$ cat config.mk
export PLATFORM = asap7
export DESIGN_NAME = bfm_apb_bridge_mux_flat
export DESIGN_NICKNAME = d
export VERILOG_FILES = /design/src/rtl/bfm_apb_bridge_mux_if.sv /design/src/rtl/bfm_apb_bridge_mux.sv /design/src/flat_wrapper.sv
export SDC_FILE = /design/constraint.sdc
export NUM_CORES = 1
export LEC_CHECK = 0
export BUFFER_PORTS_ARGS = -buffer_cell BUFx3_ASAP7_75t_R
export CAP_MARGIN = 20
export CORE_AREA = 1 1 24.2 24.4
export CORNER = BC
export CTS_BUF_LIST = BUFx8_ASAP7_75t_R BUFx16f_ASAP7_75t_R
export CTS_CLUSTER_DIAMETER = 40
export DETAILED_ROUTE_END_ITERATION = 8
export DIE_AREA = 0 0 25.2 25.4
export RECOVER_POWER = 100
export SETUP_SLACK_MARGIN = 5.0
export SYNTH_ARGS = -nofsm -noshare
export SYNTH_HDL_FRONTEND = slang
export SYNTH_SLANG_ARGS = --single-unit
$ cat constraint.sdc
# times in ps, capacitances in fF
create_clock -name PCLK -period 470 [get_ports PCLK]
set_input_delay 47 -clock PCLK [delete_from_list [all_inputs] [get_ports PCLK]]
set_output_delay 47 -clock PCLK [all_outputs]
set_load 2 [all_outputs]
$ cat src/rtl/bfm_apb_bridge_mux_if.sv
// Bus bundle for bfm_apb_bridge_mux: one upstream APB3 port and NSLAVES downstream APB ports.
// The bridge takes the slave modport; the master model and slave models take the master modport.
interface bfm_apb_bridge_mux_if #(
  parameter int unsigned NSLAVES = 16,
  parameter int unsigned AWIDTH  = 32,
  parameter int unsigned DWIDTH  = 32
);
  // Upstream (from the APB master model)
  logic                      PSEL_PM;
  logic [AWIDTH-1:0]         PADDR_PM;
  logic                      PWRITE_PM;
  logic                      PENABLE_PM;
  logic [DWIDTH-1:0]         PWDATA_PM;
  logic [DWIDTH-1:0]         PRDATA_PM;
  logic                      PREADY_PM;
  logic                      PSLVERR_PM;

  // Downstream (towards the slave models); address/data/control are shared by all slots
  logic [NSLAVES-1:0]        PSEL_SC;
  logic [AWIDTH-1:0]         PADDR_SC;
  logic                      PWRITE_SC;
  logic                      PENABLE_SC;
  logic [DWIDTH-1:0]         PWDATA_SC;
  logic [NSLAVES*DWIDTH-1:0] PRDATA_SC;
  logic [NSLAVES-1:0]        PREADY_SC;
  logic [NSLAVES-1:0]        PSLVERR_SC;

  modport master (
    output PSEL_PM, PADDR_PM, PWRITE_PM, PENABLE_PM, PWDATA_PM,
    input  PRDATA_PM, PREADY_PM, PSLVERR_PM,
    input  PSEL_SC, PADDR_SC, PWRITE_SC, PENABLE_SC, PWDATA_SC,
    output PRDATA_SC, PREADY_SC, PSLVERR_SC
  );

  modport slave (
    input  PSEL_PM, PADDR_PM, PWRITE_PM, PENABLE_PM, PWDATA_PM,
    output PRDATA_PM, PREADY_PM, PSLVERR_PM,
    output PSEL_SC, PADDR_SC, PWRITE_SC, PENABLE_SC, PWDATA_SC,
    input  PRDATA_SC, PREADY_SC, PSLVERR_SC
  );
endinterface

$ cat src/rtl/bfm_apb_bridge_mux.sv
// APB3 upstream port bridged to NSLAVES downstream APB ports, slot decoded from address bits.
// Optional ACCESS-phase watchdog is built in when BFM_APB_TIMEOUT_EN is defined.
module bfm_apb_bridge_mux #(
  parameter int unsigned NSLAVES    = 16,
  parameter int unsigned DEC_LSB    = 24,
  parameter int unsigned AWIDTH     = 32,
  parameter int unsigned DWIDTH     = 32,
  parameter logic [15:0] SLAVE_MASK = 16'hFFFF,
  parameter int unsigned TIMEOUT    = 255
) (
  input logic                 PCLK,
  input logic                 PRESETN,
  bfm_apb_bridge_mux_if.slave bus
);

  typedef enum logic [1:0] {StIdle, StSetup, StAccess, StResp} state_e;

  state_e              r_state, w_state_d;
  logic                r_penable_prev;
  logic [3:0]          r_slot, w_slot_d;

  logic [NSLAVES-1:0]  r_psel_sc, w_psel_sc_d;
  logic                r_penable_sc, w_penable_sc_d;
  logic                r_pwrite_sc, w_pwrite_sc_d;
  logic [AWIDTH-1:0]   r_paddr_sc, w_paddr_sc_d;
  logic [DWIDTH-1:0]   r_pwdata_sc, w_pwdata_sc_d;

  logic                r_pready_pm, w_pready_pm_d;
  logic                r_pslverr_pm, w_pslverr_pm_d;
  logic [DWIDTH-1:0]   r_prdata_pm, w_prdata_pm_d;

  logic [3:0]          w_dec_slot;
  logic                w_start;
  logic                w_mapped;
  logic [NSLAVES-1:0]  w_dec_onehot;
  logic                w_sel_ready;
  logic                w_sel_err;
  logic [DWIDTH-1:0]   w_sel_rdata;
  logic                w_timeout;
  logic                w_release;

  assign w_dec_slot = bus.PADDR_PM[DEC_LSB +: 4];
  assign w_start    = bus.PSEL_PM & bus.PENABLE_PM & ~r_penable_prev;
  assign w_mapped   = (32'(w_dec_slot) < NSLAVES) && SLAVE_MASK[w_dec_slot];

  // Decode of the incoming slot and mux of the captured slot's response
  always_comb begin
    w_dec_onehot = '0;
    w_sel_ready  = 1'b0;
    w_sel_err    = 1'b0;
    w_sel_rdata  = '0;
    for (int n = 0; n < NSLAVES; n++) begin
      if (w_dec_slot == 4'(n)) begin
        w_dec_onehot[n] = 1'b1;
      end
      if (r_slot == 4'(n)) begin
        w_sel_ready = bus.PREADY_SC[n];
        w_sel_err   = bus.PSLVERR_SC[n];
        w_sel_rdata = bus.PRDATA_SC[n*DWIDTH +: DWIDTH];
      end
    end
  end

`ifdef BFM_APB_TIMEOUT_EN
  logic [15:0] r_tcnt, w_tcnt_d;

  // Firing on the count that would reach TIMEOUT gives exactly TIMEOUT unready ACCESS cycles
  assign w_timeout = (r_tcnt == 16'(TIMEOUT - 1));

  always_comb begin
    w_tcnt_d = r_tcnt;
    if (r_state == StSetup) begin
      w_tcnt_d = '0;
    end else if ((r_state == StAccess) && !w_sel_ready) begin
      w_tcnt_d = r_tcnt + 16'd1;
    end
  end

  always_ff @(posedge PCLK or negedge PRESETN) begin
    if (!PRESETN) begin
      r_tcnt <= '0;
    end else begin
      r_tcnt <= w_tcnt_d;
    end
  end
`else
  logic w_unused_timeout;

  assign w_timeout        = 1'b0;
  assign w_unused_timeout = ^TIMEOUT;
`endif

  always_comb begin
    w_state_d      = r_state;
    w_slot_d       = r_slot;
    w_psel_sc_d    = r_psel_sc;
    w_penable_sc_d = r_penable_sc;
    w_pwrite_sc_d  = r_pwrite_sc;
    w_paddr_sc_d   = r_paddr_sc;
    w_pwdata_sc_d  = r_pwdata_sc;
    w_pready_pm_d  = 1'b0;
    w_pslverr_pm_d = 1'b0;
    w_prdata_pm_d  = '0;
    w_release      = 1'b0;

    unique case (r_state)
      StIdle: begin
        if (w_start) begin
          w_slot_d = w_dec_slot;
          if (w_mapped) begin
            w_state_d     = StSetup;
            w_psel_sc_d   = w_dec_onehot;
            w_paddr_sc_d  = bus.PADDR_PM;
            w_pwdata_sc_d = bus.PWDATA_PM;
            w_pwrite_sc_d = bus.PWRITE_PM;
          end else begin
            w_state_d      = StResp;
            w_pready_pm_d  = 1'b1;
            w_pslverr_pm_d = 1'b1;
          end
        end
      end
      StSetup: begin
        w_state_d      = StAccess;
        w_penable_sc_d = 1'b1;
      end
      StAccess: begin
        if (w_sel_ready) begin
          w_state_d      = StResp;
          w_release      = 1'b1;
          w_pready_pm_d  = 1'b1;
          w_pslverr_pm_d = w_sel_err;
          w_prdata_pm_d  = r_pwrite_sc ? '0 : w_sel_rdata;
        end else if (w_timeout) begin
          w_state_d      = StResp;
          w_release      = 1'b1;
          w_pready_pm_d  = 1'b1;
          w_pslverr_pm_d = 1'b1;
        end
      end
      StResp: begin
        w_state_d = StIdle;
      end
    endcase

    if (w_release) begin
      w_psel_sc_d    = '0;
      w_penable_sc_d = 1'b0;
      w_pwrite_sc_d  = 1'b0;
      w_paddr_sc_d   = '0;
      w_pwdata_sc_d  = '0;
    end
  end

  always_ff @(posedge PCLK or negedge PRESETN) begin
    if (!PRESETN) begin
      r_state        <= StIdle;
      r_penable_prev <= 1'b0;
      r_slot         <= '0;
      r_psel_sc      <= '0;
      r_penable_sc   <= 1'b0;
      r_pwrite_sc    <= 1'b0;
      r_paddr_sc     <= '0;
      r_pwdata_sc    <= '0;
      r_pready_pm    <= 1'b0;
      r_pslverr_pm   <= 1'b0;
      r_prdata_pm    <= '0;
    end else begin
      r_state        <= w_state_d;
      r_penable_prev <= bus.PENABLE_PM;
      r_slot         <= w_slot_d;
      r_psel_sc      <= w_psel_sc_d;
      r_penable_sc   <= w_penable_sc_d;
      r_pwrite_sc    <= w_pwrite_sc_d;
      r_paddr_sc     <= w_paddr_sc_d;
      r_pwdata_sc    <= w_pwdata_sc_d;
      r_pready_pm    <= w_pready_pm_d;
      r_pslverr_pm   <= w_pslverr_pm_d;
      r_prdata_pm    <= w_prdata_pm_d;
    end
  end

  assign bus.PSEL_SC    = r_psel_sc;
  assign bus.PENABLE_SC = r_penable_sc;
  assign bus.PWRITE_SC  = r_pwrite_sc;
  assign bus.PADDR_SC   = r_paddr_sc;
  assign bus.PWDATA_SC  = r_pwdata_sc;
  assign bus.PREADY_PM  = r_pready_pm;
  assign bus.PSLVERR_PM = r_pslverr_pm;
  assign bus.PRDATA_PM  = r_prdata_pm;

endmodule

$ cat src/flat_wrapper.sv
// flat-port wrapper written by rule: the top's interface ports become plain ports
module bfm_apb_bridge_mux_flat 
#(
  parameter int unsigned NSLAVES    = 16,
  parameter int unsigned DEC_LSB    = 24,
  parameter int unsigned AWIDTH     = 32,
  parameter int unsigned DWIDTH     = 32,
  parameter logic [15:0] SLAVE_MASK = 16'hFFFF,
  parameter int unsigned TIMEOUT    = 255
)
  (PCLK, PRESETN, bus_PSEL_PM, bus_PADDR_PM, bus_PWRITE_PM, bus_PENABLE_PM, bus_PWDATA_PM, bus_PRDATA_PM, bus_PREADY_PM, bus_PSLVERR_PM, bus_PSEL_SC, bus_PADDR_SC, bus_PWRITE_SC, bus_PENABLE_SC, bus_PWDATA_SC, bus_PRDATA_SC, bus_PREADY_SC, bus_PSLVERR_SC);
  bfm_apb_bridge_mux_if #(.NSLAVES(NSLAVES), .AWIDTH(AWIDTH), .DWIDTH(DWIDTH)) bus_i ();
  input logic PCLK;
  input logic PRESETN;
  input wire logic [$bits(bus_i.PSEL_PM)-1:0] bus_PSEL_PM;
  input wire logic [$bits(bus_i.PADDR_PM)-1:0] bus_PADDR_PM;
  input wire logic [$bits(bus_i.PWRITE_PM)-1:0] bus_PWRITE_PM;
  input wire logic [$bits(bus_i.PENABLE_PM)-1:0] bus_PENABLE_PM;
  input wire logic [$bits(bus_i.PWDATA_PM)-1:0] bus_PWDATA_PM;
  output wire logic [$bits(bus_i.PRDATA_PM)-1:0] bus_PRDATA_PM;
  output wire logic [$bits(bus_i.PREADY_PM)-1:0] bus_PREADY_PM;
  output wire logic [$bits(bus_i.PSLVERR_PM)-1:0] bus_PSLVERR_PM;
  output wire logic [$bits(bus_i.PSEL_SC)-1:0] bus_PSEL_SC;
  output wire logic [$bits(bus_i.PADDR_SC)-1:0] bus_PADDR_SC;
  output wire logic [$bits(bus_i.PWRITE_SC)-1:0] bus_PWRITE_SC;
  output wire logic [$bits(bus_i.PENABLE_SC)-1:0] bus_PENABLE_SC;
  output wire logic [$bits(bus_i.PWDATA_SC)-1:0] bus_PWDATA_SC;
  input wire logic [$bits(bus_i.PRDATA_SC)-1:0] bus_PRDATA_SC;
  input wire logic [$bits(bus_i.PREADY_SC)-1:0] bus_PREADY_SC;
  input wire logic [$bits(bus_i.PSLVERR_SC)-1:0] bus_PSLVERR_SC;
  assign bus_i.PSEL_PM = bus_PSEL_PM;
  assign bus_i.PADDR_PM = bus_PADDR_PM;
  assign bus_i.PWRITE_PM = bus_PWRITE_PM;
  assign bus_i.PENABLE_PM = bus_PENABLE_PM;
  assign bus_i.PWDATA_PM = bus_PWDATA_PM;
  assign bus_PRDATA_PM = bus_i.PRDATA_PM;
  assign bus_PREADY_PM = bus_i.PREADY_PM;
  assign bus_PSLVERR_PM = bus_i.PSLVERR_PM;
  assign bus_PSEL_SC = bus_i.PSEL_SC;
  assign bus_PADDR_SC = bus_i.PADDR_SC;
  assign bus_PWRITE_SC = bus_i.PWRITE_SC;
  assign bus_PENABLE_SC = bus_i.PENABLE_SC;
  assign bus_PWDATA_SC = bus_i.PWDATA_SC;
  assign bus_i.PRDATA_SC = bus_PRDATA_SC;
  assign bus_i.PREADY_SC = bus_PREADY_SC;
  assign bus_i.PSLVERR_SC = bus_PSLVERR_SC;
  bfm_apb_bridge_mux #(.NSLAVES(NSLAVES), .DEC_LSB(DEC_LSB), .AWIDTH(AWIDTH), .DWIDTH(DWIDTH), .SLAVE_MASK(SLAVE_MASK), .TIMEOUT(TIMEOUT)) u_core (.PCLK(PCLK), .PRESETN(PRESETN), .bus(bus_i));
endmodule
$ cat asap7_excerpts/config.mk
# Some lines of asap7/config.mk
# A value set with ?= is a default, which the design's own settings replace.
export DONT_USE_CELLS          = *x1p*_ASAP7* *xp*_ASAP7*
export DONT_USE_CELLS          += SDF* ICG*
export PLACE_DENSITY ?= 0.60
export MIN_ROUTING_LAYER       ?= M2
export MIN_CLK_ROUTING_LAYER   ?= M4
export MAX_ROUTING_LAYER       ?= M7
$ cat asap7_excerpts/tech.lef
# Some lines of asap7/lef/asap7_tech_1x_201209.lef
LAYER M2
  TYPE ROUTING ;
  DIRECTION HORIZONTAL ;
  WIDTH 0.018 ;
  PITCH 0.045 0.036 ;
END M2
LAYER M3
  TYPE ROUTING ;
  DIRECTION VERTICAL ;
  PITCH 0.036 ;
  WIDTH 0.018 ;
END M3
LAYER M4
  TYPE ROUTING ;
  DIRECTION HORIZONTAL ;
  PITCH 0.048 ;
  WIDTH 0.024 ;
END M4
LAYER M5
  TYPE ROUTING ;
  DIRECTION VERTICAL ;
  PITCH 0.048 ;
  WIDTH 0.024 ;
END M5
LAYER M6
  TYPE ROUTING ;
  DIRECTION HORIZONTAL ;
  PITCH 0.064 ;
  WIDTH 0.032 ;
END M6
LAYER M7
  TYPE ROUTING ;
  DIRECTION VERTICAL ;
  PITCH 0.064 ;
  WIDTH 0.032 ;
  TYPE ROUTING ;
  DIRECTION VERTICAL ;
END M7
# Some lines of asap7/lef/asap7sc7p5t_28_R_1x_220121a.lef
SITE asap7sc7p5t
  CLASS CORE ;
  SIZE 0.054 BY 0.270 ;
END asap7sc7p5t
$ cat asap7_excerpts/setRC.tcl
# Some lines of asap7/setRC.tcl
# Resistance in kohm and capacitance in fF, per um of wire. Final timing uses extracted values instead.
set_layer_rc -layer M2 -resistance 4.62311E-02 -capacitance 1.84542E-01
set_layer_rc -layer M3 -resistance 3.63251E-02 -capacitance 1.53955E-01
set_layer_rc -layer M4 -resistance 2.03083E-02 -capacitance 1.89434E-01
set_layer_rc -layer M5 -resistance 1.93005E-02 -capacitance 1.71593E-01
set_layer_rc -layer M6 -resistance 1.18619E-02 -capacitance 1.76146E-01
set_layer_rc -layer M7 -resistance 1.25311E-02 -capacitance 1.47030E-01
set_wire_rc -signal -resistance 3.23151E-02 -capacitance 1.73323E-01
set_wire_rc -clock -resistance 5.13971E-02 -capacitance 1.44549E-01
$ cat asap7_excerpts/cells.lib
/* An excerpt, not the whole library; the values are those that the flow read. It holds, for a
   selection of cell families, the type with the most total area after synthesis of the first run.
   Some cells of the worst setup path after synthesis of the first run are included. Delay tables
   are given for some arcs of that path, cut to the rows and columns near its slews and loads. Of an
   arc's conditions, only those that set its delay on the path are kept. All files have the units
   and conditions of the first. Other cells, attributes and tables are omitted. */
/* asap7/lib/NLDM/asap7sc7p5t_AO_RVT_FF_nldm_211120.lib.gz */
library (asap7sc7p5t_AO_RVT_FF_nldm_211120) {
  delay_model : table_lookup;
  capacitive_load_unit (1,ff);
  leakage_power_unit : "1pW";
  time_unit : "1ps";
  voltage_unit : "1V";
  input_threshold_pct_fall : 50;
  input_threshold_pct_rise : 50;
  nom_temperature : 0;
  nom_voltage : 0.77;
  output_threshold_pct_fall : 50;
  output_threshold_pct_rise : 50;
  slew_lower_threshold_pct_fall : 10;
  slew_lower_threshold_pct_rise : 10;
  slew_upper_threshold_pct_fall : 90;
  slew_upper_threshold_pct_rise : 90;
  operating_conditions (PVT_0P77V_0C) {
    process : 1;
    temperature : 0;
    voltage : 0.77;
  }
  lu_table_template (delay_template_7x7_x1) {
    variable_1 : input_net_transition;
    variable_2 : total_output_net_capacitance;
  }
  cell (AO21x1_ASAP7_75t_R) {
    area : 0.08748;
    leakage_power () {
      value : 82.0151;
    }
    pin (Y) {
      direction : output;
      function : "(A1 * A2) + (B)";
    }
    pin (A1) {
      direction : input;
      capacitance : 0.620008;
    }
    pin (A2) {
      direction : input;
      capacitance : 0.634173;
    }
    pin (B) {
      direction : input;
      capacitance : 0.634463;
    }
  }
  cell (AOI221x1_ASAP7_75t_R) {
    area : 0.20412;
    pin (Y) {
      direction : output;
      function : "(!A1 * !B1 * !C) + (!A1 * !B2 * !C) + (!A2 * !B1 * !C) + (!A2 * !B2 * !C)";
      timing () {
        related_pin : "C";
        timing_sense : negative_unate;
        timing_type : combinational;
        when : "(A1 * !A2 * B1 * !B2)";
        cell_rise (delay_template_7x7_x1) {
          index_1 ("10, 20, 40");
          index_2 ("1.44, 2.88, 5.76");
          values ( \
            "13.2235, 18.7567, 29.6248", \
            "16.1391, 21.6599, 32.5438", \
            "20.4047, 27.2505, 38.5289" \
          );
        }
      }
    }
    pin (A1) {
      direction : input;
      capacitance : 0.975663;
    }
    pin (A2) {
      direction : input;
      capacitance : 0.929709;
    }
    pin (B1) {
      direction : input;
      capacitance : 0.978058;
    }
    pin (B2) {
      direction : input;
      capacitance : 0.937198;
    }
    pin (C) {
      direction : input;
      capacitance : 0.953341;
    }
  }
}
/* asap7/lib/NLDM/asap7sc7p5t_INVBUF_RVT_FF_nldm_220122.lib.gz */
library (asap7sc7p5t_INVBUF_RVT_FF_nldm_211120) {
  lu_table_template (delay_template_7x7_x1) {
    variable_1 : input_net_transition;
    variable_2 : total_output_net_capacitance;
  }
  cell (BUFx3_ASAP7_75t_R) {
    area : 0.08748;
    pin (Y) {
      direction : output;
      function : "A";
      timing () {
        related_pin : "A";
        timing_sense : positive_unate;
        timing_type : combinational;
        cell_rise (delay_template_7x7_x1) {
          index_1 ("10, 20, 40, 80");
          index_2 ("2.88, 5.76, 11.52");
          values ( \
            "14.7776, 17.6644, 22.9715", \
            "17.495, 20.3944, 25.6585", \
            "21.1285, 24.0605, 29.4169", \
            "25.8579, 28.8689, 34.2457" \
          );
        }
      }
    }
    pin (A) {
      direction : input;
      capacitance : 0.693513;
    }
  }
  cell (BUFx6f_ASAP7_75t_R) {
    area : 0.1458;
    pin (Y) {
      direction : output;
      function : "A";
      timing () {
        related_pin : "A";
        timing_sense : positive_unate;
        timing_type : combinational;
        cell_fall (delay_template_7x7_x1) {
          index_1 ("10, 20");
          index_2 ("5.76, 11.52, 23.04");
          values ( \
            "14.9841, 17.745, 22.5971", \
            "18.0847, 20.795, 25.6444" \
          );
        }
      }
    }
    pin (A) {
      direction : input;
      capacitance : 1.33316;
    }
  }
}
/* asap7/lib/NLDM/asap7sc7p5t_OA_RVT_FF_nldm_211120.lib.gz */
library (asap7sc7p5t_OA_RVT_FF_nldm_211120) {
  lu_table_template (delay_template_7x7_x1) {
    variable_1 : input_net_transition;
    variable_2 : total_output_net_capacitance;
  }
  cell (OA211x2_ASAP7_75t_R) {
    area : 0.11664;
    pin (Y) {
      direction : output;
      function : "(A1 * B * C) + (A2 * B * C)";
      timing () {
        related_pin : "C";
        timing_sense : positive_unate;
        timing_type : combinational;
        when : "(A1 * A2 * B)";
        cell_fall (delay_template_7x7_x1) {
          index_1 ("5, 10, 20, 40");
          index_2 ("1.44, 2.88");
          values ( \
            "27.1437, 30.0481", \
            "28.6706, 31.5883", \
            "31.9513, 34.8739", \
            "39.046, 41.9706" \
          );
        }
      }
    }
    pin (A1) {
      direction : input;
      capacitance : 0.541166;
    }
    pin (A2) {
      direction : input;
      capacitance : 0.570419;
    }
    pin (B) {
      direction : input;
      capacitance : 0.437017;
    }
    pin (C) {
      direction : input;
      capacitance : 0.447261;
    }
  }
  cell (OA21x2_ASAP7_75t_R) {
    area : 0.10206;
    leakage_power () {
      value : 118.393;
    }
    pin (Y) {
      direction : output;
      function : "(A1 * B) + (A2 * B)";
    }
    pin (A1) {
      direction : input;
      capacitance : 0.618357;
    }
    pin (A2) {
      direction : input;
      capacitance : 0.64849;
    }
    pin (B) {
      direction : input;
      capacitance : 0.636321;
    }
  }
}
/* asap7/lib/NLDM/asap7sc7p5t_SIMPLE_RVT_FF_nldm_211120.lib.gz */
library (asap7sc7p5t_SIMPLE_RVT_FF_nldm_250407) {
  lu_table_template (delay_template_7x7) {
    variable_1 : input_net_transition;
    variable_2 : total_output_net_capacitance;
  }
  cell (NAND2x1_ASAP7_75t_R) {
    area : 0.08748;
    pin (Y) {
      direction : output;
      function : "(!A) + (!B)";
      timing () {
        related_pin : "B";
        timing_sense : negative_unate;
        timing_type : combinational;
        cell_fall (delay_template_7x7) {
          index_1 ("10, 20, 40");
          index_2 ("2.88, 5.76, 11.52");
          values ( \
            "11.0664, 16.9149, 28.5445", \
            "13.8238, 19.9753, 31.6101", \
            "17.3905, 25.3686, 37.7962" \
          );
        }
      }
    }
    pin (A) {
      direction : input;
      capacitance : 1.07898;
    }
    pin (B) {
      direction : input;
      capacitance : 1.08055;
    }
  }
  cell (NOR2x1_ASAP7_75t_R) {
    area : 0.08748;
    pin (Y) {
      direction : output;
      function : "(!A * !B)";
      timing () {
        related_pin : "A";
        timing_sense : negative_unate;
        timing_type : combinational;
        cell_rise (delay_template_7x7) {
          index_1 ("5, 10");
          index_2 ("1.44, 2.88, 5.76, 11.52");
          values ( \
            "8.7756, 12.5136, 19.903, 34.6269", \
            "10.0696, 13.8263, 21.2394, 35.9857" \
          );
        }
      }
    }
    pin (A) {
      direction : input;
      capacitance : 1.08944;
    }
    pin (B) {
      direction : input;
      capacitance : 1.10419;
    }
  }
}
/* asap7/lib/NLDM/asap7sc7p5t_SEQ_RVT_FF_nldm_220123.lib */
library (asap7sc7p5t_SEQ_RVT_FF_nldm_220123) {
  lu_table_template (delay_template_7x7) {
    variable_1 : input_net_transition;
    variable_2 : total_output_net_capacitance;
  }
  cell (DFFASRHQNx1_ASAP7_75t_R) {
    area : 0.37908;
    leakage_power () {
      value : 190.671;
    }
    pin (QN) {
      direction : output;
      function : "IQN";
      timing () {
        related_pin : "CLK";
        timing_sense : non_unate;
        timing_type : rising_edge;
        cell_fall (delay_template_7x7) {
          index_1 ("5, 10, 20");
          index_2 ("0.72, 1.44, 2.88");
          values ( \
            "36.5224, 40.4407, 46.7566", \
            "38.0546, 41.9779, 48.2945", \
            "40.8568, 44.7739, 51.0991" \
          );
        }
      }
    }
    pin (CLK) {
      direction : input;
      capacitance : 0.503152;
    }
    pin (D) {
      direction : input;
      capacitance : 0.623429;
    }
    pin (RESETN) {
      direction : input;
      capacitance : 0.802909;
    }
    pin (SETN) {
      direction : input;
      capacitance : 1.16446;
    }
    ff (IQN,IQNN) {
      clear : "!SETN";
      clocked_on : "CLK";
      next_state : "!D";
      preset : "!RESETN";
    }
  }
}
======== After elaboration in Yosys (flattened, before gate mapping) ========
Memory sizes are Yosys's and may differ from the RTL's.
Index checks and enable logic that the tools add are counted.
operators by class
  reductions and logical operators ........ 10
  equal/unequal tests ..................... 35
  mux-type cells .......................... 97
  bitwise operators ....................... 3
  magnitude comparators ................... 1
operator list
  kind                  number
  $mux W32              27
  $eq A4 B4 Y1 const B  16
  $mux W16              4
  $mux W1               60
  $eq A4 B3 Y1 const B  8
  $eq A4 B2 Y1 const B  4
  $eq A4 B1 Y1 const B  2
  $logic_not A4 Y1      2
  $pmux W2 S4           1
  $reduce_bool A2 Y1    4
  $mux W2               3
  $lt A4 B5 Y1 const B  1
  $eq A2 B2 Y1 const B  2
  $ne A2 B1 Y1 const B  2
  $pmux W1 S2           2
  $reduce_and A2 Y1     2
  $reduce_and A3 Y1     1
  $and A1 B1 Y1         2
  $eq A2 B1 Y1 const B  1
  $logic_not A2 Y1      1
  $not A1 Y1            1
storage, ports and cells
  memories ................................ 1
  output and inout bits ................... 116
  word-level logic and storage cells ...... 158
  bits in read-only memories .............. 16
  input bits .............................. 613
  register bits ........................... 123
memory list
  name             depth  width  rd ports  clocked after Yosys merged registers in  wr ports  line                      RTL
  (no name shown)  16     1      1         0                                        0         bfm_apb_bridge_mux.sv:44  assign w_mapped = (32'(w_dec_slot) < NSLAVES) && SLAVE_MASK[w_dec_slot];

======== Longest topological paths before layout ========
Gate-level depths: netlist of the first run.
  depth in word-level cells ............... 21
  mapped depth ............................ 11
  depth with buffers taken out ............ 8

======== Worst setup path before layout of the first run ========
No wires, ideal clock.
  path type ............................... register to register
  start point ............................. register u_core.r_slot[2]
  end point ............................... register u_core.r_pwdata_sc[26], in the netlist u_core.bus.PWDATA_SC[26]
  data arrival time ....................... 234.2 ps
  cell stages (with the launch flop) ...... 10
  data required time ...................... 455.2 ps
  slack ................................... 221.0 ps
  clock period less this slack ............ 249.0 ps
  path buffers ............................ 3
  path through ............................ DFFASRHQNx1 > BUFx6f > NOR2x1 > NAND2x1 > OA211x2 > OA211x2 > AOI221x1 > BUFx3 > BUFx3 > OA211x2
on the way
  longest elaborated chain between the ends .. 21
  elaborated cells on any way between the ends .. 39
  classes of those cells .................. eq/ne (15); mux (19); reduce/logical (5)
RTL lines
  what                          line                       RTL
  start: declaration            bfm_apb_bridge_mux.sv:20   logic [3:0] r_slot, w_slot_d;
  start signal: assignment      bfm_apb_bridge_mux.sv:171  r_slot <= w_slot_d;
  $logic_not A4 Y1              bfm_apb_bridge_mux.sv:56   if (r_slot == 4'(n)) begin
  $mux W1 (15 in a row)         bfm_apb_bridge_mux.sv:56
  $mux W1 (*)                   bfm_apb_bridge_mux.sv:56
  $mux W1 (*)                   bfm_apb_bridge_mux.sv:128  if (w_sel_ready) begin
  $mux W1 (*)                   bfm_apb_bridge_mux.sv:106  unique case (r_state)
  $reduce_bool A2 Y1 (no line)  -
  $reduce_and A3 Y1 (no line)   -
  end signal: assignment        bfm_apb_bridge_mux.sv:176  r_pwdata_sc <= w_pwdata_sc_d;
  end: declaration              bfm_apb_bridge_mux.sv:26   logic [DWIDTH-1:0] r_pwdata_sc, w_pwdata_sc_d;
Mark *: on every way between the ends. The rest lies on a longest branch, timed or not.
A chain may end at the register's enable or synchronous reset.

======== Worst setup path in the final report of the first run ========
  start point ............................. register u_core.r_slot[3]
  end point ............................... register u_core.r_pwdata_sc[29], in the netlist u_core.bus.PWDATA_SC[29]
Same word-level chain as after synthesis.

======== Cells and area after synthesis of the first run, for the excerpt's cell types ========
instances and area
  library cell                   number  area (um^2)
  DFFASRHQNx1                    123     46.627
  AO21x1                         201     17.583
  OA21x2                         121     12.349
  OA211x2                        102     11.897
  BUFx3                          10      0.875
  BUFx6f                         6       0.875
  NOR2x1                         9       0.787
  NAND2x1                        8       0.700
  AOI221x1                       1       0.204
  types not in the excerpt (23)  606     57.708
  all cells                      1187    149.605

======== Cell delays on the worst setup path before layout of the first run ========
No wires, ideal clock.
start of the path
  path type ............................... register to register
  launch clock arrival .................... 0.0 ps
arc by arc
  library cell  pins       transitions   input transition (ps)  fanout  load capacitance (fF)  arc delay (ps)  arrival at the output (ps)
  DFFASRHQNx1   CLK -> QN  rise -> fall  0.0                    1       1.33                   38.3            38.3
  BUFx6f        A -> Y     fall -> fall  18.3                   8       6.40                   17.9            56.2
  NOR2x1        A -> Y     fall -> rise  9.1                    8       5.64                   20.7            76.9
  NAND2x1       B -> Y     rise -> fall  35.6                   7       4.04                   19.6            96.5
  OA211x2       C -> Y     fall -> fall  26.7                   2       1.38                   34.2            130.7
  OA211x2       C -> Y     fall -> fall  11.2                   1       0.95                   28.1            158.8
  AOI221x1      C -> Y     fall -> rise  10.0                   2       2.01                   15.4            174.2
  BUFx3         A -> Y     rise -> rise  25.2                   10      6.43                   22.0            196.2
  BUFx3         A -> Y     rise -> rise  16.3                   10      4.71                   18.3            214.5
  OA211x2       C -> Y     rise -> rise  12.8                   1       0.62                   19.7            234.2
end of the path
  data arrival time ....................... 234.2 ps
  data required time ...................... 455.2 ps
  slack ................................... 221.0 ps

==> flow_metrics.py, run 1 <==
metrics = {
    "place": {
        "gp_congestion": 0.620,
        "dpl_cell_area_sq_um": 216,
        "numPortBuffers": 728,
        "hpwl_um": 6530,
        "dpl.cell_count": 2106,
        "pre_cts_slack_ps": 62.6,
    },
    "setup_path": {
        "end_kind": "flip-flop",
        "r2r-start": "u_core.r_slot[3]$_DFFE_PN0P_",
        "cp.arrival_ps": 490,
        "reg2reg_slack_ps": 30,
        "cp-start-kind": "flip-flop",
        "r2r_end": "u_core.bus.PWDATA_SC[29]$_DFFE_PN0P_",
        "worstPathRequired_ps": 521,
        "critPathLaunch": "u_core.r_slot[3]$_DFFE_PN0P_",
        "path_max_fanout": 82,
        "crit_chain": "INVx1 -> AND2x2 -> AND2x2 -> AO221x1 -> AOI221x1 -> BUFx3 -> OA211x2",
        "rr_worst_depth": 7,
        "crit_type": "reg -> reg",
        "crit_path_top_delay_cell": "DFFASRHQNx1",
        "cpPeakStageDelay_ps": 74,
        "crit_top_cell": "AND2x2",
        "cp-endpoint": "u_core.bus.PWDATA_SC[29]$_DFFE_PN0P_",
    },
    "layout": {
        "ff_latch_area_sq_um": 46.6,
        "fin_area_sq_um": 221,
        "layout.cells.non_filler": 2140,
        "fill_cells": 2877,
        "layout_common_cells": "BUFx3 (628), AO21x1 (201), BUFx2 (125)",
        "drive_gt1_frac": 0.588,
        "antenna_cells": 0,
        "synthToLayoutAreaGrowth_pct": 47.9,
        "final_core_util": 0.411,
        "multi_input_area_sq_um": 87.6,
        "nNetsFinal": 2569,
        "final_common_cell": "BUFx3",
    },
    "drt": {
        "vias_per_cell": 8.09,
        "vias": 17300,
        "ant_nets": 0,
        "drt-total-wl_um": 7920,
        "avgRoutedWirePerCell_um": 3.70,
        "dr.pass1.iters": 4,
        "drt_iter0_markers": 450,
        "drc": 0,
    },
    "clock_network": {
        "cts.root.buffer_cell": "BUFx8",
        "clk_pin_slew_ps": 10,
        "ctsResizeCount": 0,
        "htree_levels": 4,
        "clkLatencyLatePin_ps": 59,
        "clockBufferDepth": 2,
        "cts_tree": "built",
        "clock_sinks": 123,
        "cts_made_buffers": 17,
        "postCtsSetupBuffers": 0,
    },
    "floorplan": {
        "pin_count": 729,
        "die-area_sq_um": 640,
        "fp-row-count": 86,
        "die_h_um": 25.4,
        "die_w_um": 25.2,
        "core_area_sq_um": 538,
        "start_util": 0.278,
    },
    "synth": {
        "ys_seq_elements": 123,
        "synth.distinct_cells": 32,
        "yosysSeqAreaShare": 0.312,
        "yosys_warnings": 1,
        "postSynthCellCount": 1187,
        "avgSynthCellArea_sq_um": 0.126,
        "netlist_area_sq_um": 150,
    },
    "timing": {
        "max_slew_margin": 0.310,
        "final-max-slew-violation-count": 0,
        "hold_viol": 0,
        "final.setup.tns_ps": 0,
        "fin_skew_ps": 4.91,
        "rsz0062_at_grt": "no",
        "fin_crit_ps": 440,
        "fin_crit_sh": 0.935,
        "finalWorstSetupSlack_ps": 30.4,
        "setup_viol": 0,
        "fmax_mhz": 2270,
        "worst-slew-pin-transition_ps": 221,
        "hold_ws_ps": 5.01,
    },
    "global_route": {
        "grt_util_m2": 0.266,
        "gr-max-usage-layer": "M3",
        "grt_pass1_wl_um": 10800,
        "grt_overflow_total": 0,
        "grt_use_m3": 0.269,
        "grt_start_max_net_pins": 83,
        "use_m4": 0.0879,
        "grt_pass1_vias": 16100,
        "grt_usage": 0.142,
    },
    "pwr": {
        "p_total_mw": 3.83,
        "peakVddDrop_mv": 4.96,
        "p_leak_nw": 134,
        "p_per_area_nw_per_um2": 17300,
    },
    "hold_path": {
        "min_path_type": "in -> reg",
    },
    "status": {
        "status": "complete, no violations",
    },
    "run": {
        "cap_violations": 0,
    },
}
worst max-delay path: cells and delay by family (launching register included):
family	cells	cell delay, ps
flip-flops	1	74
AND/OR/NAND/NOR	2	85
buffers and inverters	2	98
AO/OA/AOI/OAI	3	124
synth_stat cells:
master       instances  area share
INVx2                4      0.0016
TIEHIx1              1     0.00029
OR3x1               13      0.0076
OA22x2               2      0.0019
AOI221x1             1      0.0014
BUFx2              110       0.054
XOR2x2               1      0.0011
NOR2x1               9      0.0053
DFFASRHQNx1        123        0.31
AND3x1              29       0.017
NAND2x1              8      0.0047
OA222x2              9       0.011
AO22x1              33       0.029
INVx1              121       0.035
OA211x2            102       0.080
AO32x1              60       0.047
AND4x1              10      0.0068
NAND2x2              1     0.00097
AND2x2              88       0.051
AND5x1               1     0.00078
BUFx4f               1     0.00078
AO222x2             32       0.037
OR5x1                1     0.00078
OAI21x1              1     0.00078
BUFx3               10      0.0058
OR4x1                2      0.0014
AO33x2               1     0.00097
OA21x2             121       0.083
OR2x2               10      0.0058
AO21x1             201        0.12
AO221x1             75       0.073
BUFx6f               6      0.0058
final cells by class:
type / instances / share of cell area
multi-input combinational: 811 / 0.396
tap: 172 / 0.0227
clock inverter: 13 / 0.00606
timing repair buffer: 755 / 0.291
inverter: 125 / 0.0249
clock buffer: 18 / 0.0248
sequential: 123 / 0.211
tie: 123 / 0.0243
repair_timing:
| item | 4_1_cts | 5_1_grt |
|---|---|---|
| endpoints found under the setup margin | 0 | 0 |
| hold buffers | 2 | 1 |
| hold endpoints to repair | 3 | 1 |
power breakdown:
group / leakage (nW) / switching [mW] / total [mW] / internal [mW]
clock: 6.37 / 0.213 / 0.564 / 0.351
sequential: 13.0 / 0.0912 / 0.680 / 0.588
combinational: 115 / 1.24 / 2.59 / 1.35
total: 134 / 1.54 / 3.83 / 2.29
metal layers:
layer / vias to the layer above / wire, um
M7: - / 0
M6: 0 / 0
M5: 4 / 772
M4: 460 / 1210
M3: 1793 / 3470
M2: 9068 / 2460
M1: 5978 / -
registers in the layout (all words and copies together), names as in the netlist, 2 cells and up:
signal and cells:
u_core.bus.PWDATA_SC 32, u_core.bus.PRDATA_PM 32, u_core.bus.PADDR_SC 32, u_core.bus.PSEL_SC 16, u_core.r_state 2, u_core.r_slot 4
how the worst min path moves through the flow:
stage	startpoint	end	slack (ps)	cells past startpoint
global route	bus_PWDATA_PM[15]	u_core.bus.PWDATA_SC[15]$_DFFE_PN0P_	3	2
floorplan	PRESETN	u_core.bus.PADDR_SC[0]$_DFFE_PN0P_	30	0
detailed placement	bus_PENABLE_PM	u_core.r_penable_prev$_DFF_PN0_	49	1
finish	bus_PWDATA_PM[15]	u_core.bus.PWDATA_SC[15]$_DFFE_PN0P_	5	2
global placement	bus_PENABLE_PM	u_core.r_penable_prev$_DFF_PN0_	48	1
CTS	bus_PENABLE_PM	u_core.r_penable_prev$_DFF_PN0_	0.3	2
cell families (layout without fill, tap and decap cells):
group                  Yosys count  after routing  synth area share
buffers and inverters          252            911             0.103
XOR/XNOR                         1              1           0.00107
flip-flops                     123            123             0.312
AO/OA/AOI/OAI                  638            638             0.481
other                            1            123          0.000292
AND/OR/NAND/NOR                172            172             0.103
(Power assumes the default switching activity.)
==> inputs of run 2 (changes only) <==
- ABC_AREA: unset -> 1
- CORE_AREA: 1 1 24.2 24.4 -> 1 1 23.9 24.1
- DIE_AREA: 0 0 25.2 25.4 -> 0 0 24.9 25.1
- MAX_ROUTING_LAYER: unset -> M5
==> flow_metrics.py, run 2 <==
metrics = {
    "status": {
        "status": "complete, no violations",
    },
    "drt": {
        "drt-total-wl_um": 7980,
        "wl_m4_um": 1160,
        "ant_nets": 0,
        "drt_iter0_markers": 292,
        "dr_wl_m3_um": 3280,
        "vias": 17200,
        "avgRoutedWirePerCell_um": 3.32,
        "dr.pass1.iters": 6,
        "drt-m2-wl_um": 2610,
        "top_layer": "M5",
        "drc": 0,
        "vias_per_cell": 7.16,
    },
    "timing": {
        "final-max-slew-violation-count": 0,
        "fin_skew_ps": 15.4,
        "final.setup.tns_ps": 0,
        "rsz0062_at_grt": "no",
        "setup_viol": 0,
        "fmax_mhz": 2320,
        "worst-slew-pin-transition_ps": 248,
        "max_slew_margin": 0.225,
        "fin_crit_ps": 431,
        "fin_crit_sh": 0.918,
        "hold_viol": 0,
    },
    "synth": {
        "netlist_area_sq_um": 164,
        "avgSynthCellArea_sq_um": 0.121,
        "postSynthCellCount": 1357,
        "synth.distinct_cells": 34,
        "yosysSeqAreaShare": 0.284,
        "ys_seq_elements": 123,
        "synth_commonest_cells": "INVx1 (236), AND3x1 (146), DFFASRHQNx1 (123), NAND2x1 (108), AOI21x1 (100)",
        "synth_area_leaders": "DFFASRHQNx1 (28%), AND3x1 (7.8%), OAI22x1 (7.4%), AOI21x1 (7.1%), INVx1 (6.3%)",
        "synth_top_area_frac": 0.284,
        "yosys.area.top_type": "DFFASRHQNx1",
        "yosysMostFrequentCell": "INVx1",
        "ys.flop_type": "DFFASRHQNx1",
        "synth_async_sr_flop_share": 1.00,
        "yosys_warnings": 1,
    },
    "pwr": {
        "p_leak_nw": 143,
        "p_per_area_nw_per_um2": 15700,
        "peakVddDrop_mv": 6.25,
    },
    "hold_path": {
        "min_path_type": "in -> reg",
    },
    "setup_path": {
        "cp.arrival_ps": 483,
        "cp-start-kind": "flip-flop",
        "worstPathRequired_ps": 521,
        "reg2reg_slack_ps": 39,
        "end_kind": "flip-flop",
        "crit_type": "reg -> reg",
        "crit_chain": "NOR2x1 -> AND2x2 -> AO221x1 -> OAI21x1 -> INVx4 -> NAND2x1 -> BUFx6f -> AOI21x1",
        "cpPeakStageDelay_ps": 84,
        "crit_path_top_delay_cell": "DFFASRHQNx1",
        "path_max_fanout": 25,
    },
    "layout": {
        "nNetsFinal": 2832,
        "synthToLayoutAreaGrowth_pct": 48.3,
        "layout_common_cells": "BUFx3 (626), INVx1 (236), BUFx2 (194)",
        "drive_gt1_frac": 0.422,
        "antenna_cells": 0,
        "final_common_cell": "BUFx3",
        "fin_area_sq_um": 243,
    },
    "clock_network": {
        "htree_levels": 4,
        "postCtsSetupBuffers": 0,
        "cts.root.buffer_cell": "BUFx8",
        "cts_made_buffers": 17,
        "clockBufferDepth": 2,
        "cts_tree": "built",
        "ctsResizeCount": 0,
        "clock_sinks": 123,
        "clkLatencyLatePin_ps": 69,
        "postCtsHoldBufs": 63,
        "clk_pin_slew_ps": 11,
    },
    "place": {
        "numPortBuffers": 728,
        "gp_congestion": 0.709,
        "hpwl_um": 6680,
        "dpl_cell_area_sq_um": 232,
    },
    "global_route": {
        "grt_start_max_net_pins": 71,
        "grt_overflow_total": 0,
        "grt_pass1_wl_um": 11100,
        "grt_usage": 0.196,
        "grt_pass1_vias": 16300,
    },
    "floorplan": {
        "fp-row-count": 85,
        "core_area_sq_um": 524,
        "die_h_um": 25.1,
        "die-area_sq_um": 625,
        "pin_count": 729,
        "start_util": 0.313,
        "die_w_um": 24.9,
    },
    "run": {
        "cap_violations": 0,
    },
}
-- run 2: area by class of cell --
type / count / area [sq um]
clock buffer: 17 / 5.31
tie: 123 / 5.38
sequential: 123 / 46.6
multi-input combinational: 890 / 98.0
tap: 170 / 4.96
clock inverter: 15 / 2.81
fill: 2849 / 281
timing repair buffer: 823 / 69.3
inverter: 241 / 10.7
-- run 2: through the flow --
stage               hold WS, ps  worst slack [ps]  instances  total power [mW]  utilization
floorplan                  30.1               190       1479              2.63            -
global placement           37.3              72.7       2297              3.26        0.442
detailed placement         37.4              65.0       2297              3.27        0.442
CTS                       0.622              62.8       2392              3.87        0.466
global route              0.257              19.7       2402              3.95        0.464
finish                    0.127              38.6       2402              3.81        0.464
-- run 2: kinds of logic (layout without fill, tap and decap cells) --
family                 after synthesis  count (layout)  share of synthesized area
AND/OR/NAND/NOR                    520             520                      0.316
AO/OA/AOI/OAI                      370             370                      0.283
buffers and inverters              343            1096                      0.117
flip-flops                         123             123                      0.284
other                                1             123                   0.000267
-- run 2: worst paths after layout --
check | start | end | cells past startpoint
max reg2reg | u_core.r_slot[2]$_DFFE_PN0P_ | u_core.bus.PRDATA_PM[1]$_DFF_PN0_ | 8
min | bus_PADDR_PM[26] | u_core.bus.PADDR_SC[26]$_DFFE_PN0P_ | 3
min in group asynchronous | PRESETN | u_core.bus.PWDATA_SC[4]$_DFFE_PN0P_ | 2
max | u_core.r_slot[2]$_DFFE_PN0P_ | u_core.bus.PRDATA_PM[1]$_DFF_PN0_ | 8
min reg2reg | u_core.bus.PWDATA_SC[27]$_DFFE_PN0P_ | u_core.bus.PWDATA_SC[27]$_DFFE_PN0P_ | 1
max in group asynchronous | PRESETN | u_core.bus.PADDR_SC[9]$_DFFE_PN0P_ | 4
-- run 2: critical path, delay by kind of cell, from the launching register on --
kind / cells / cell delay, ps
buffers and inverters: 2 / 44
flip-flops: 1 / 84
AND/OR/NAND/NOR: 3 / 202
AO/OA/AOI/OAI: 3 / 71
-- run 2: per-layer routing --
layer,GRT usage,vias up
M3,0.259,1556
M1,-,6190
M2,0.301,8964
M7,-,-
M4,0.0864,499
M5,0.105,0
M6,-,0
-- run 2: power breakdown --
part / switching [mW] / total [mW] / internal (mW) / leakage, nW
logic: 1.57 / 2.57 / 0.997 / 123
registers: 0.108 / 0.653 / 0.545 / 12.9
clock network: 0.237 / 0.590 / 0.353 / 6.60
